### src/rtl/c3_layer_sequencer_pkg.sv
// Shared definitions for the C3 layer sequencer: state encoding, C3 geometry and
// datapath latency defaults, plus a counter-width helper.
package c3_layer_sequencer_pkg;

  typedef enum logic [2:0] {
    C3_IDLE    = 3'd0,
    C3_ANCHOR  = 3'd1,
    C3_FETCH   = 3'd2,
    C3_COMPUTE = 3'd3,
    C3_DRAIN   = 3'd4,
    C3_DONE    = 3'd5
  } c3_state_e;

  localparam int C3_OUT_W     = 10;
  localparam int C3_OUT_H     = 10;
  localparam int C3_FM_W      = 14;
  localparam int C3_N_KERNEL  = 16;
  localparam int C3_FETCH_CYC = 6;
  localparam int C3_PIPE_LAT  = 3;

  // Width of a counter holding 0..n-1, never narrower than one bit.
  function automatic int c3_cnt_w(input int n);
    return (n > 1) ? $clog2(n) : 1;
  endfunction

endpackage

### src/rtl/c3_tag_delay.sv
// Fixed-depth shift register carrying {valid, tag} alongside the inner-product
// pipeline; flush clears every valid bit in one cycle.
module c3_tag_delay #(
  parameter int DEPTH = 3,
  parameter int W     = 16
) (
  input  logic         clk,
  input  logic         rst_n,
  input  logic         flush,
  input  logic         in_valid,
  input  logic [W-1:0] in_tag,
  output logic         out_valid,
  output logic [W-1:0] out_tag,
  output logic         any_valid
);

  logic [DEPTH-1:0] vld;
  logic [W-1:0]     tag [DEPTH];

  always_ff @(posedge clk or negedge rst_n) begin
    if (!rst_n) begin
      vld <= '0;
      for (int i = 0; i < DEPTH; i++) tag[i] <= '0;
    end else begin
      vld[0] <= in_valid & ~flush;
      tag[0] <= in_tag;
      for (int i = 1; i < DEPTH; i++) begin
        vld[i] <= vld[i-1] & ~flush;
        tag[i] <= tag[i-1];
      end
    end
  end

  assign out_valid = vld[DEPTH-1];
  assign out_tag   = tag[DEPTH-1];
  assign any_valid = |vld;

endmodule

### src/rtl/c3_layer_sequencer.sv
// C3 layer sequencer: walks every output anchor, triggers the window fetch,
// issues all kernel indices and writes each returned inner product to the C3 map.
// state   | meaning
// IDLE    | waiting for start
// ANCHOR  | one-cycle anchor_valid for the current (row,col)
// FETCH   | FETCH_CYC cycles while the sub-module assembles the window
// COMPUTE | kernel_idx steps 0..N_KERNEL-1, tags enter the delay line
// DRAIN   | wait for the last tags to leave the delay line
// DONE    | one-cycle done pulse
module c3_layer_sequencer
  import c3_layer_sequencer_pkg::*;
#(
  parameter int OUT_W     = C3_OUT_W,
  parameter int OUT_H     = C3_OUT_H,
  parameter int FM_W      = C3_FM_W,
  parameter int N_KERNEL  = C3_N_KERNEL,
  parameter int FETCH_CYC = C3_FETCH_CYC,
  parameter int PIPE_LAT  = C3_PIPE_LAT,
  parameter int ADDR_W    = 32,
  parameter int WADDR_W   = 16
) (
  input  logic               clk,
  input  logic               rst_n,
  input  logic               start,
  input  logic               abort,
  input  logic [ADDR_W-1:0]  in_base,
  output logic               busy,
  output logic               done,
  output logic               anchor_valid,
  output logic [ADDR_W-1:0]  anchor_addr,
  output logic [7:0]         kernel_idx,
  input  logic [15:0]        ip_data,
  output logic               wr_en,
  output logic [WADDR_W-1:0] wr_addr,
  output logic [15:0]        wr_data
);

  localparam int ROW_W = c3_cnt_w(OUT_H);
  localparam int COL_W = c3_cnt_w(OUT_W);
  localparam int FC_W  = c3_cnt_w(FETCH_CYC);
  localparam int TAG_W = 8 + ROW_W + COL_W;

  localparam logic [2:0] S_IDLE    = C3_IDLE;
  localparam logic [2:0] S_ANCHOR  = C3_ANCHOR;
  localparam logic [2:0] S_FETCH   = C3_FETCH;
  localparam logic [2:0] S_COMPUTE = C3_COMPUTE;
  localparam logic [2:0] S_DRAIN   = C3_DRAIN;
  localparam logic [2:0] S_DONE    = C3_DONE;

  localparam logic [ADDR_W-1:0]  FM_PITCH  = ADDR_W'(FM_W);
  localparam logic [WADDR_W-1:0] ROW_PITCH = WADDR_W'(OUT_W);
  localparam logic [WADDR_W-1:0] K_PITCH   = WADDR_W'(OUT_W * OUT_H);

  // Results must land before the next anchor's first kernel is issued.
  generate
    if (PIPE_LAT < 1 || FETCH_CYC < 1 || PIPE_LAT + 1 > 1 + FETCH_CYC) begin : g_bad_latency
      $error("c3_layer_sequencer: need 1 <= PIPE_LAT <= FETCH_CYC");
    end
    if (N_KERNEL < 1 || N_KERNEL > 256 ||
        64'(OUT_W * OUT_H * N_KERNEL) > (64'd1 << WADDR_W)) begin : g_bad_geometry
      $error("c3_layer_sequencer: output map does not fit WADDR_W or kernel_idx");
    end
  endgenerate

  logic [2:0]         state, state_nx;
  logic [ROW_W-1:0]   row, row_nx;
  logic [COL_W-1:0]   col, col_nx;
  logic [ADDR_W-1:0]  base;
  logic [FC_W-1:0]    fetch_cnt;
  logic               last_k, last_pos;
  logic               tag_out_vld, pipe_busy;
  logic [TAG_W-1:0]   tag_out;
  logic [7:0]         t_k;
  logic [ROW_W-1:0]   t_row;
  logic [COL_W-1:0]   t_col;

  always_comb begin
    last_k   = (kernel_idx == 8'(N_KERNEL - 1));
    last_pos = (row == ROW_W'(OUT_H - 1)) && (col == COL_W'(OUT_W - 1));
    col_nx   = col + COL_W'(1);
    row_nx   = row;
    if (col == COL_W'(OUT_W - 1)) begin
      col_nx = '0;
      row_nx = row + ROW_W'(1);
    end

    state_nx = state;
    case (state)
      S_IDLE:    if (start) state_nx = S_ANCHOR;
      S_ANCHOR:  state_nx = S_FETCH;
      S_FETCH:   if (fetch_cnt == '0) state_nx = S_COMPUTE;
      S_COMPUTE: if (last_k) state_nx = last_pos ? S_DRAIN : S_ANCHOR;
      S_DRAIN:   if (!pipe_busy) state_nx = S_DONE;
      S_DONE:    state_nx = S_IDLE;
      default:   state_nx = S_IDLE;
    endcase
    if (abort) state_nx = S_IDLE;
  end

  always_ff @(posedge clk or negedge rst_n) begin
    if (!rst_n) begin
      state        <= S_IDLE;
      row          <= '0;
      col          <= '0;
      base         <= '0;
      fetch_cnt    <= '0;
      busy         <= 1'b0;
      done         <= 1'b0;
      anchor_valid <= 1'b0;
      anchor_addr  <= '0;
      kernel_idx   <= '0;
    end else begin
      state        <= state_nx;
      busy         <= (state_nx != S_IDLE);
      done         <= (state_nx == S_DONE);
      anchor_valid <= (state_nx == S_ANCHOR);
      kernel_idx   <= (state == S_COMPUTE && state_nx == S_COMPUTE) ? kernel_idx + 8'd1 : 8'd0;

      if (state == S_ANCHOR) fetch_cnt <= FC_W'(FETCH_CYC - 1);
      else if (state == S_FETCH && fetch_cnt != '0) fetch_cnt <= fetch_cnt - FC_W'(1);

      if (state == S_IDLE && state_nx == S_ANCHOR) begin
        base        <= in_base;
        row         <= '0;
        col         <= '0;
        anchor_addr <= in_base;
      end else if (state == S_COMPUTE && state_nx == S_ANCHOR) begin
        row         <= row_nx;
        col         <= col_nx;
        anchor_addr <= base + ADDR_W'(row_nx) * FM_PITCH + ADDR_W'(col_nx);
      end
    end
  end

  c3_tag_delay #(
    .DEPTH (PIPE_LAT),
    .W     (TAG_W)
  ) u_tag_delay (
    .clk       (clk),
    .rst_n     (rst_n),
    .flush     (abort),
    .in_valid  (state == S_COMPUTE),
    .in_tag    ({kernel_idx, row, col}),
    .out_valid (tag_out_vld),
    .out_tag   (tag_out),
    .any_valid (pipe_busy)
  );

  assign {t_k, t_row, t_col} = tag_out;

  // A tag leaving the delay line in the abort cycle is dropped as well.
  always_ff @(posedge clk or negedge rst_n) begin
    if (!rst_n) begin
      wr_en   <= 1'b0;
      wr_addr <= '0;
      wr_data <= '0;
    end else begin
      wr_en <= tag_out_vld & ~abort;
      if (tag_out_vld) begin
        wr_addr <= WADDR_W'(t_k) * K_PITCH + WADDR_W'(t_row) * ROW_PITCH + WADDR_W'(t_col);
        wr_data <= ip_data;
      end
    end
  end

endmodule

### config.mk
export PLATFORM = ihp-sg13g2
export DESIGN_NAME = c3_layer_sequencer
export DESIGN_NICKNAME = d
export VERILOG_FILES = /design/src/rtl/c3_layer_sequencer_pkg.sv /design/src/rtl/c3_tag_delay.sv /design/src/rtl/c3_layer_sequencer.sv
export SDC_FILE = /design/constraint.sdc
export NUM_CORES = 1
export LEC_CHECK = 0
export BUFFER_PORTS_ARGS = -buffer_cell sg13g2_buf_2
export CORE_MARGIN = 22
export CORE_UTILIZATION = 25
export CTS_CLUSTER_DIAMETER = 40
export CTS_CLUSTER_SIZE = 8
export DETAILED_ROUTE_END_ITERATION = 10
export GPL_ROUTABILITY_DRIVEN = 0
export PLACE_DENSITY = 0.44
export SKIP_LAST_GASP = 1
export SYNTH_ARGS = -nofsm -noshare
export SYNTH_HDL_FRONTEND = slang
export SYNTH_SLANG_ARGS = --single-unit
### constraint.sdc
create_clock -name clk -period 4.23 [get_ports clk]
set_input_delay 0.2115 -clock clk [delete_from_list [all_inputs] [get_ports clk]]
set_output_delay 0.2115 -clock clk [all_outputs]
set_load 0.1 [all_outputs]
# Yosys cells after proc, flatten, opt, wreduce, memory -nomap -nowiden
# Cells that the tools add are included.
[totals]
ff_bits = 173
out_inout_bits = 76
wordCells = 73
[classes]
add_sub_neg = 8
mul = 3
eq_ne = 10
muxes = 18
n_bitwise = 5
reduce_logical = 12
[op_table]
columns = ["op", "count"]
rows = [
  ["$mux 32", 2],
  ["$add 32x4->32", 1],
  ["$add 32x8->32", 1],
  ["$mux 3", 8],
  ["$mux 4", 6],
  ["$add 15x8->16", 1],
  ["$add 16x4->16", 1],
  ["$pmux 3 s5", 1],
  ["$mul 4x3->7 const B", 2],
  ["$mul 8x5->13 const B", 1],
  ["$eq 3x2->1 const B", 3],
  ["$add 4x1->4 const B", 2],
  ["$add 8x1->8 const B", 1],
  ["$eq 4x4->1 const B", 2],
  ["$eq 8x4->1 const B", 1],
  ["$mux 8", 1],
  ["$eq 3x1->1 const B", 2],
  ["$eq 3x3->1 const B", 2],
  ["$logic_not 3->1", 2],
  ["$reduce_bool 3->1", 2],
  ["$logic_and 1x1->1", 5],
  ["$and 1x1->1", 4],
  ["$reduce_bool 2->1", 2],
  ["$reduce_or 3->1", 1],
  ["other kinds (2)", 2],
]

# Depth between registers and ports, before layout
# Gate-level depths: netlist of the first run.
[depth]
depth_word = 10
ltp_mapped = 17
mapped_depth_nobuf = 12

# Modules after synthesis
# Synthesis of the first run repeated with hierarchy kept, for this count alone.
[hier_totals]
cells_unflattened = 1082
hier_area_um2 = 17629.2
[by_module_without_submodules]
columns = ["module", "instances", "cells_per_inst", "area_each_um2"]
rows = [
  ["c3_layer_sequencer", 1, 1011, 14974.8],
  ["c3_tag_delay", 1, 71, 2654.5],
]

# Worst setup path after synthesis of the first run
# OpenSTA, ideal clock, no wires.
[synth_path]
path_kind = "reg-to-reg"
from = "register kernel_idx[0]"
to = "register base[26]"
setup_ns = 0.122
t_arrival_ns = 2.046
t_required_ns = 4.108
setup_slack_ns = 2.062
path_stages_with_launch = 15
path_buffers = 3
path_cell_list = "dfrbpq_1 > nand3_1 > nor2_1 > nand2_1 > nor4_1 > a21oi_1 > nand2_1 > inv_1 > nand2_1 > buf_2 > inv_1 > nand2_1 > buf_4 > buf_2 > mux2_1"
[synth_between]
elab_chain_cells = 6
[synth_rtl]
columns = ["element", "line_no", "rtl"]
rows = [
  ["start, declared", "c3_layer_sequencer.sv:31", "output logic [7:0] kernel_idx,"],
  ["start signal, assigned", "c3_layer_sequencer.sv:117", "kernel_idx <= (state == S_COMPUTE && state_nx == S_COMPUTE) ? kernel_idx + 8'd1 : 8'd0;"],
  ["$eq 8x4->1", "c3_layer_sequencer.sv:78", "last_k = (kernel_idx == 8'(N_KERNEL - 1));"],
  ["$mux 3", "c3_layer_sequencer.sv:92", "S_COMPUTE: if (last_k) state_nx = last_pos ? S_DRAIN : S_ANCHOR;"],
  ["$pmux 3 s5", "c3_layer_sequencer.sv:88", "case (state)"],
  ["$mux 3", "c3_layer_sequencer.sv:97", "if (abort) state_nx = S_IDLE;"],
  ["$eq 3x1->1", "c3_layer_sequencer.sv:122", "if (state == S_IDLE && state_nx == S_ANCHOR) begin"],
  ["$logic_and 1x1->1", "c3_layer_sequencer.sv:122", ""],
  ["end signal, assigned", "c3_layer_sequencer.sv:123", "base <= in_base;"],
  ["end, declared", "c3_layer_sequencer.sv:68", "logic [ADDR_W-1:0] base;"],
]
# No other way between the ends.
# A chain may end at the register's enable or synchronous reset.

# Worst setup path after layout of the first run
[layout_path]
from = "register row[1]"
to = "register anchor_addr[17]"
[layout_between]
elab_chain_cells = 9
[layout_rtl]
columns = ["element", "line_no", "rtl"]
rows = [
  ["start, declared", "c3_layer_sequencer.sv:66", "logic [ROW_W-1:0] row, row_nx;"],
  ["start signal, assigned", "c3_layer_sequencer.sv:128", "row <= row_nx;"],
  ["branches (longest 9 deep; another with $add 32x8->32)", "n/a", ""],
  ["end signal, assigned", "c3_layer_sequencer.sv:126", "anchor_addr <= in_base;"],
  ["end signal, assigned", "c3_layer_sequencer.sv:130", "anchor_addr <= base + ADDR_W'(row_nx) * FM_PITCH + ADDR_W'(col_nx);"],
  ["end, declared", "c3_layer_sequencer.sv:30", "output logic [ADDR_W-1:0] anchor_addr,"],
]
# Several ways; the timed one is not identified. The select of a mux whose other input is x is not followed.

==> impl_metrics.env, run 1 <==
export IMPL_clkLatencyLatePin_ps=380
export IMPL_slowest_stage="or4_1"
export IMPL_antenna_found_initial=0
export IMPL_ant_nets=0
export IMPL_dpl_hpwl_mm=26.8
export IMPL_cts_tree="done"
export IMPL_grt_start_max_net_pins=17
export IMPL_grtUsageTotal_pct=5.05
export IMPL_n_tap_cell=0
export IMPL_dieArea_um2=92400
export IMPL_synth_nets=1047
export IMPL_path_cells="buf_1, buf_1, xnor2_1, xnor2_1, xnor2_1, xnor2_1, o21ai_1, a221oi_1, or4_1, a22oi_1, buf_1, buf_1, nor4_2, xnor2_1, o21ai_1"
export IMPL_synth_area_um2=16900
export IMPL_coreArea_um2=66700
export IMPL_cpMostUsedCell="xnor2_1"
export IMPL_timing_final_crit_share_pct=73.5
export IMPL_wl_metal2_mm=18.5
export IMPL_drt_iter0_drc=313
export IMPL_drv_cap=0
export IMPL_violations="max-fanout violations"
export IMPL_io_buffers=126
export IMPL_hold_violations=0
export IMPL_wl_metal3_mm=16.6
export IMPL_vias=7487
export IMPL_clk_pin_slew_ps=30
export IMPL_setup_tns_ps=0
export IMPL_initial_core_util_pct=25.3
export IMPL_startpoint_type="flip-flop"
export IMPL_status="complete, but fails checks"
export IMPL_ys_warn_count=1
export IMPL_fin_nets=1271
export IMPL_period_needed_ps=3110
export IMPL_yosysSeqAreaShare_pct=49.9
export IMPL_design_area_um2=20200
export IMPL_drive_gt1_share_pct=15.5
export IMPL_wire_per_inst_um=28.8
export IMPL_relSlewSlack_pct=80.7
export IMPL_htree_levels=5
export IMPL_worst_hold_path_type="input pin to flip-flop"
export IMPL_syn2layout_area_growth_pct=19.2
export IMPL_peakVddDrop_mv=4.41
export IMPL_cts_sinks=172
export IMPL_rsz0062_at_grt="false"
export IMPL_io_pins=128
export IMPL_cpPeakStageDelay_ps=300
export IMPL_grt_pass1_wl_mm=54.7
export IMPL_synth_cell_types=34
export IMPL_avgViaCountPerCell=6.09
export IMPL_die_y_um=304
export IMPL_synth_area_per_cell_um2=17.0
export IMPL_post_route_drc_count=0
export IMPL_num_antenna_cells=0
export IMPL_p_leak_nw=3020
export IMPL_synth_flop_cell="dfrbpq_1"
export IMPL_num_rows=68
export IMPL_clockBufferDepth=3
export IMPL_grt_pass1_vias=8032
export IMPL_setup_viol=0
export IMPL_grt_ovfl_total=0
export IMPL_holdWs_ps=21.0
export IMPL_drv_slew=0
export IMPL_power_density_nw_per_um2=307
export IMPL_fmax_ghz=0.321
export IMPL_cp_arrival_ps=3350
export IMPL_drv_fanout=1
export IMPL_place_area_um2=18000
export IMPL_fp_dieW_um=304
export IMPL_ys_ff_latch=172
export IMPL_wl_metal4_um=231
export IMPL_worst_pin_slew_ps=484
export IMPL_cts_resized=0
export IMPL_syn_inst=995
export IMPL_detailedRoute_firstPassIterationCount=4
export IMPL_ctsRootBufferMaster="buf_8"
export IMPL_tritoncts_num_buffers=49
export IMPL_fin_skew_ps=8.00
export IMPL_required_ps=4470
export IMPL_path_class="flip-flop to flip-flop"
export IMPL_critical_path_peak_fanout=8
export IMPL_endpoint_kind="flip-flop"
export IMPL_n_fill_cell=4423
export IMPL_wirelength_mm=35.4
final timing paths:
kind                                          start                     end  slack (ps)  cells after the start
worst max-delay path                         row[1]         anchor_addr[17]        1120                     15
worst min-delay path                     in_base[5]                 base[5]          20                      3
worst max register to register               row[1]         anchor_addr[17]        1120                     15
worst min register to register  u_tag_delay.tag[24]  u_tag_delay.out_tag[8]         180                      0
max in group asynchronous                     rst_n     u_tag_delay.tag[25]        3060                      5
min in group asynchronous                     rst_n              wr_data[5]         230                      2
through the flow:
| step | worst slack (ps) | power [mW] | instances | utilization (%) |
|---|---|---|---|---|
| after floorplan | 2060 | 4.14 | 995 | - |
| after CTS | 1120 | 6.25 | 1225 | 30.1 |
| after global placement | 1260 | 4.52 | 1131 | 26.9 |
| after detailed placement | 1110 | 4.51 | 1131 | 26.9 |
| final | 1120 | 6.19 | 1229 | 30.2 |
| after global routing | 825 | 6.45 | 1229 | 30.2 |
cells in the final DEF, fill, tap and decap left out, drive strengths merged, types with 6 or more instances in the layout:
cell         netlist  layout
dfrbpq           172     172
a21oi             49      49
nor2              69      69
and2              16      16
mux2              47      47
nand3b             9       9
xnor2             70      70
or2                6       6
nor2b             20      20
a21o              21      21
nand3             29      29
nand2             88      88
nand2b            20      20
a22oi             40      40
a221oi            12      12
nor3              19      19
dlygate4sd3        0      37
o21ai            113     113
nor4              22      22
xor2              25      25
inv               41      53
and3               7       7
buf               79     264
nand4             11      11
cell type report:
cell class              instances  area, um^2  share of cell area [%]
clock buffers                  49        1500                    7.46
flip-flops and latches        172        8430                    41.8
multi-input cells             702        7530                    37.4
tie cells                       1        7.26                  0.0360
repair buffers                252        2390                    11.9
clock inverters                12        65.3                   0.324
inverters                      41         223                    1.11
logic make-up after synthesis:
family	after synthesis	synth area share [%]
muxes	47	5.05
xor gates and xnor gates	95	8.16
and+or+nand+nor	325	17.5
DFF	172	49.9
other	1	0.0429
AOI/OAI and AO/OA	235	13.9
buffers and inverters	120	5.54
critical path, delay by kind of cell, from the launching register on:
| family | cells | cell delay, ps |
|---|---|---|
| buffers and inverters | 4 | 880 |
| AOI/OAI and AO/OA | 4 | 820 |
| xor gates and xnor gates | 5 | 660 |
| and+or+nand+nor | 2 | 400 |
| DFF | 1 | 210 |
synthesized netlist by cell type, types with 12 or more instances:
cell type | count | area, um^2
mux2_1 | 47 | 853
and2_1 | 16 | 145
a221oi_1 | 12 | 174
xor2_1 | 25 | 363
xnor2_1 | 70 | 1020
a22oi_1 | 40 | 434
nand2_1 | 85 | 617
o21ai_1 | 113 | 1030
a21oi_1 | 48 | 435
nor2b_1 | 18 | 163
nand2b_1 | 20 | 181
inv_1 | 41 | 223
buf_1 | 51 | 370
buf_2 | 20 | 181
dfrbpq_1 | 172 | 8430
nand3_1 | 29 | 263
a21o_1 | 21 | 267
nor4_1 | 12 | 131
nor2_1 | 69 | 501
nor3_1 | 19 | 172
state kept, by name, summed over array words and instances, names as in the netlist, 8 cells and up:
register             cells
kernel_idx               8
wr_addr                 15
u_tag_delay.out_tag     16
wr_data                 16
base                    32
anchor_addr             32
u_tag_delay.tag         32
layer usage:
layer | global-route usage, % | vias to the layer above | part of all wire [%]
Metal2 | 11.8 | 3423 | 52
Metal3 | 8.69 | 42 | 47
Metal1 | - | 4022 | -
Metal4 | 0 | 0 | 0.65
Metal5 | 0 | - | 0
report_power, final:
part	switching [mW]	internal, mW
registers	0.193	2.74
clock network	0.554	1.13
logic	1.12	0.445
total	1.87	4.32
what timing repair did:
item,4_1_cts,5_1_grt
endpoints found under the hold margin,40,4
setup buffers,0,0
hold buffers,33,4
No activity file was read; power rests on OpenSTA's default activity.
==> run 2: changes to the inputs <==
Clock period 4.23 ns to 3.15 ns, I/O delays scaled along.
==> run 2 against run 1 <==
  * The run still ends with max-fanout violations unresolved
  * Critical endpoint unchanged
  * Clock power rose by 33%
  * Final cell count up 1.5%
  * Largest power group unchanged
  * Sequential share of layout area fell by 0.50 points
  * Global-route usage about the same
==> impl_metrics.env, run 2 (synthesis gave the netlist of run 1 again) <==
export IMPL_place_area_um2=18000
export IMPL_clk_pin_slew_ps=30
export IMPL_grtUsageTotal_pct=5.05
export IMPL_endpoint_kind="flip-flop"
export IMPL_n_tap_cell=0
export IMPL_io_pins=128
export IMPL_post_route_drc_count=0
export IMPL_htree_levels=5
export IMPL_status="complete, but fails checks"
export IMPL_detailedRoute_firstPassIterationCount=4
export IMPL_cts_tree="done"
export IMPL_p_leak_nw=3010
export IMPL_fin_nets=1289
export IMPL_reg2regPathDepth=12
export IMPL_antenna_found_initial=0
export IMPL_clockBufferDepth=3
export IMPL_fin_ws_ps=425
export IMPL_dp_slack_ps=451
export IMPL_min_from="u_tag_delay.tag[30]"
export IMPL_clkLatencyLatePin_ps=390
export IMPL_drv_slew=0
export IMPL_ctsRootBufferMaster="buf_8"
export IMPL_num_antenna_cells=0
export IMPL_die_y_um=304
export IMPL_avgViaCountPerCell=6.05
export IMPL_seqCellArea_um2=8430
export IMPL_final_core_util_pct=30.6
export IMPL_path_class="flip-flop to flip-flop"
export IMPL_mostFrequentLayoutCells="dfrbpq_1, buf_2, o21ai_1"
export IMPL_instances_no_fill=1247
export IMPL_fmax_ghz=0.367
export IMPL_vias=7544
export IMPL_holdWs_ps=186
export IMPL_drive_gt1_share_pct=15.5
export IMPL_wire_per_inst_um=28.2
export IMPL_drv_cap=0
export IMPL_cts_sinks=172
export IMPL_reg2reg_from="row[1]"
export IMPL_fin_skew_ps=24.3
export IMPL_whs_path_depth=0
export IMPL_setup_tns_ps=0
export IMPL_syn2layout_area_growth_pct=20.7
export IMPL_r2r_end="anchor_addr[17]"
export IMPL_dieArea_um2=92400
export IMPL_setup_viol=0
export IMPL_io_buffers=126
export IMPL_peakVddDrop_mv=4.94
export IMPL_grt_ovfl_total=0
export IMPL_hold_violations=0
export IMPL_grt_pass1_wl_mm=55.0
export IMPL_multi_input_area_um2=7530
export IMPL_dpl_hpwl_mm=26.9
export IMPL_num_rows=68
export IMPL_placed_cells=1137
export IMPL_reg2reg_slack_ps=430
export IMPL_grt_pass1_vias=8136
export IMPL_critical_path_peak_fanout=8
export IMPL_whs_endpoint="u_tag_delay.out_tag[14]"
export IMPL_fp_dieW_um=304
export IMPL_worst_pin_slew_ps=425
export IMPL_worst_hold_path_type="flip-flop to flip-flop"
export IMPL_grt_start_max_net_pins=17
export IMPL_power_density_nw_per_um2=407
export IMPL_rsz0062_at_grt="false"
export IMPL_startpoint_type="flip-flop"
export IMPL_n_fill_cell=4419
export IMPL_drv_fanout=1
export IMPL_design_area_um2=20400
export IMPL_required_ps=3410
export IMPL_timing_final_crit_share_pct=86.5
export IMPL_total_power_mw=8.30
export IMPL_final_common_cell="dfrbpq_1"
export IMPL_coreArea_um2=66700
export IMPL_largestRegisters="anchor_addr: 32 flops, base: 32 flops, u_tag_delay.tag: 32 flops"
export IMPL_relSlewSlack_pct=83.1
export IMPL_wirelength_mm=35.1
export IMPL_drt_iter0_drc=342
export IMPL_cts_resized=0
export IMPL_cp_arrival_ps=2990
export IMPL_violations="max-fanout violations"
export IMPL_period_needed_ps=2720
export IMPL_initial_core_util_pct=25.3
export IMPL_tritoncts_num_buffers=49
export IMPL_ant_nets=0
==> run 2: cell types whose count changed in the layout (fill, tap and decap cells not counted), sizes merged <==
cell / delta
buf: +6
dlygate4sd3: +12
==> run 2: worst max path at each step <==
stage,start,end,slack (ps),cells after the start
6_report,row[1],anchor_addr[17],430,12
5_1_grt,row[1],anchor_addr[17],160,12
3_3_place_gp,col[0],anchor_addr[15],540,13
3_5_place_dp,row[1],anchor_addr[17],450,12
2_1_floorplan,kernel_idx[0],base[26],980,14
4_1_cts,row[1],anchor_addr[17],440,12
==> run 2: final cells by class <==
type	instances	area share, %
Tie cell	1	0.0356
Clock buffer	49	7.37
Timing Repair Buffer	270	12.9
Sequential cell	172	41.3
Clock inverter	12	0.320
Inverter	41	1.09
Multi-Input combinational cell	702	36.9
==> run 2: timing repair <==
item	CTS	global route
setup buffers	0	0
hold endpoints to repair	83	0
hold buffers	49	0
==> run 2: routing by layer <==
metal	up-vias	global-route usage, %	routed length (um)
Metal1	4052	-	-
Metal3	70	8.82	16700
Metal4	0	0	299
Metal2	3422	11.7	18100
Metal5	-	0	0
==> run 2: power breakdown <==
part | switching (mW) | internal [mW]
clock | 0.721 | 1.52
combinational | 1.50 | 0.608
sequential | 0.270 | 3.68
==> run 2: worst max-delay path: stages (launching register included) <==
cell,delay (ps)
dfrbpq_1,230
inv_1,130
a221oi_1,360
or4_1,170
nand4_1,280
a21o_1,190
a221oi_1,120
or4_1,220
a22oi_1,240
buf_1,240
nor4_2,200
xnor2_1,130
o21ai_1,80
==> run 3: changes to the inputs <==
Settings changed: CTS_BUF_LIST set to sg13g2_buf_4 sg13g2_buf_8 sg13g2_buf_16, GPL_ROUTABILITY_DRIVEN 0 to unset.
Clock period 3.15 ns to 3.3 ns, I/O delays scaled along.
==> run 3 against run 2 <==
  * The flow still finishes with violations (max-fanout violations)
  * Utilization is 0.057 points lower
  * Combinational power is 5% lower
  * Final cell count is 0.48% lower
  * Largest power group unchanged
==> impl_metrics.env, run 3 (synthesis gave the netlist of run 1 again) <==
export IMPL_required_ps=3540
export IMPL_grt_ovfl_total=0
export IMPL_slowest_stage="or4_1"
export IMPL_status="complete, but fails checks"
export IMPL_placed_cells=1131
export IMPL_dpl_hpwl_mm=26.9
export IMPL_tritoncts_num_buffers=49
export IMPL_drv_slew=0
export IMPL_wire_per_inst_um=28.9
export IMPL_drv_cap=0
export IMPL_critical_path_peak_fanout=8
export IMPL_initial_core_util_pct=25.3
export IMPL_reg2reg_from="row[1]"
export IMPL_syn2layout_area_growth_pct=20.4
export IMPL_power_frac_comb_pct=25.2
export IMPL_cpMostUsedCell="xnor2_1"
export IMPL_setup_tns_ps=0
export IMPL_period_needed_ps=2770
export IMPL_setup_worst_path_start="row[1]"
export IMPL_coreArea_um2=66700
export IMPL_swShare_pct=30.5
export IMPL_p_int_mw=5.54
export IMPL_place_area_um2=18000
export IMPL_rsz0062_at_grt="false"
export IMPL_fin_nets=1283
export IMPL_avgViaCountPerCell=6.13
export IMPL_place_gp_congestion=0.530
export IMPL_startpoint_type="flip-flop"
export IMPL_detailedRoute_firstPassIterationCount=5
export IMPL_grt_pass1_wl_mm=55.5
export IMPL_grt_pass1_vias=8091
export IMPL_switching_power_mw=2.43
export IMPL_clockBufferDepth=3
export IMPL_num_antenna_cells=0
export IMPL_worst_pin_slew_ps=718
export IMPL_fin_skew_ps=8.77
export IMPL_cts_tree="done"
export IMPL_instances_no_fill=1241
export IMPL_holdWs_ps=84.5
export IMPL_grt_start_max_net_pins=17
export IMPL_drive_gt1_share_pct=15.6
export IMPL_path_class="flip-flop to flip-flop"
export IMPL_cts_sinks=172
export IMPL_cp_arrival_ps=3010
export IMPL_p_leak_nw=3010
export IMPL_ant_nets=0
export IMPL_worst_hold_path_type="input pin to async pin"
export IMPL_wl_metal4_um=412
export IMPL_endpoint_kind="flip-flop"
export IMPL_io_buffers=126
export IMPL_grtUsageTotal_pct=5.13
export IMPL_seqPwrFrac_pct=47.3
export IMPL_fmax_ghz=0.361
export IMPL_drv_fanout=1
export IMPL_violations="max-fanout violations"
export IMPL_die_y_um=304
export IMPL_mostFrequentLayoutCells="dfrbpq_1, buf_2, o21ai_1"
export IMPL_n_tap_cell=0
export IMPL_dieArea_um2=92400
export IMPL_wl_metal3_mm=17.0
export IMPL_hold_violations=0
export IMPL_htree_levels=5
export IMPL_fp_dieW_um=304
export IMPL_largestRegisters="anchor_addr: 32 flops, base: 32 flops, u_tag_delay.tag: 32 flops"
export IMPL_drt_iter0_drc=389
export IMPL_cts_setup_buffers=0
export IMPL_wirelength_mm=35.9
export IMPL_timing_final_crit_share_pct=84.0
export IMPL_num_rows=68
export IMPL_io_pins=128
export IMPL_wl_metal2_mm=18.5
export IMPL_ctsRootBufferMaster="buf_8"
export IMPL_clk_pin_slew_ps=30
export IMPL_power_density_nw_per_um2=392
export IMPL_path_cells="buf_1, xnor2_1, xnor2_1, xnor2_1, xnor2_1, o21ai_1, a221oi_1, or4_1, a22oi_1, buf_1, nor3_1, xnor2_1, o21ai_1"
export IMPL_vias=7613
export IMPL_peakVddDrop_mv=6.99
export IMPL_antenna_found_initial=0
export IMPL_final_core_util_pct=30.5
export IMPL_cpPeakStageDelay_ps=300
export IMPL_p_clk_share_pct=27.5
export IMPL_clkLatencyLatePin_ps=380
export IMPL_design_area_um2=20400
export IMPL_cts_resized=0
export IMPL_relSlewSlack_pct=71.4
export IMPL_final_common_cell="dfrbpq_1"
export IMPL_setup_viol=0
export IMPL_post_route_drc_count=0
[run 3: path summary, 6_finish.rpt]
kind / end / slack, ps / cells past startpoint
worst min register to register: u_tag_delay.out_tag[10] / 190 / 0
worst min-delay path: anchor_addr[1] / 80 / 1
worst max register to register: anchor_addr[27] / 530 / 13
max in group asynchronous: u_tag_delay.tag[43] / 2300 / 5
min in group clk: u_tag_delay.out_tag[10] / 190 / 0
worst max-delay path: anchor_addr[27] / 530 / 13
[run 3: power groups by stage]
stage	Combinational (mW)	Sequential (mW)	Clock, mW
final	2.01	3.77	2.19
after global routing	2.16	3.82	2.33
after CTS	2.03	3.78	2.23
after detailed placement	1.99	3.80	0
after global placement	1.99	3.80	0
after floorplan	0.763	4.54	0
[run 3: critical path, delay by kind of cell (launching register included)]
kind,cells,cell delay (ps)
buffers and inverters,2,460
flip-flops,1,260
AO/OA/AOI/OAI,4,840
XOR/XNOR,5,650
AND/OR/NAND/NOR,2,410
[run 3: routing by layer]
metal / share of wire (%) / global-route usage, %
Metal4: 1.1 / 0
Metal5: 0.11 / 0
Metal2: 51 / 11.8
Metal3: 47 / 8.93
[run 3: area by class of cell]
cell class	count	area (um^2)
multi-input cells	702	7530
flip-flops and latches	172	8430
fillers	4442	46400
clock buffers	49	1500
inverters	41	223
tie cells	1	7.26
repair buffers	264	2600
clock inverters	12	65.3
[run 3: through the flow]
step	power, mW	worst slack, ps
CTS	8.04	531
finish	7.98	527
global placement	5.79	637
floorplan	5.31	1130
global route	8.30	279
detailed placement	5.79	561
[run 3: what timing repair did]
| action | in CTS | in global routing |
|---|---|---|
| hold buffers | 49 | 0 |
| endpoints found under the setup margin | 0 | 0 |
| endpoints found under the hold margin | 81 | 0 |
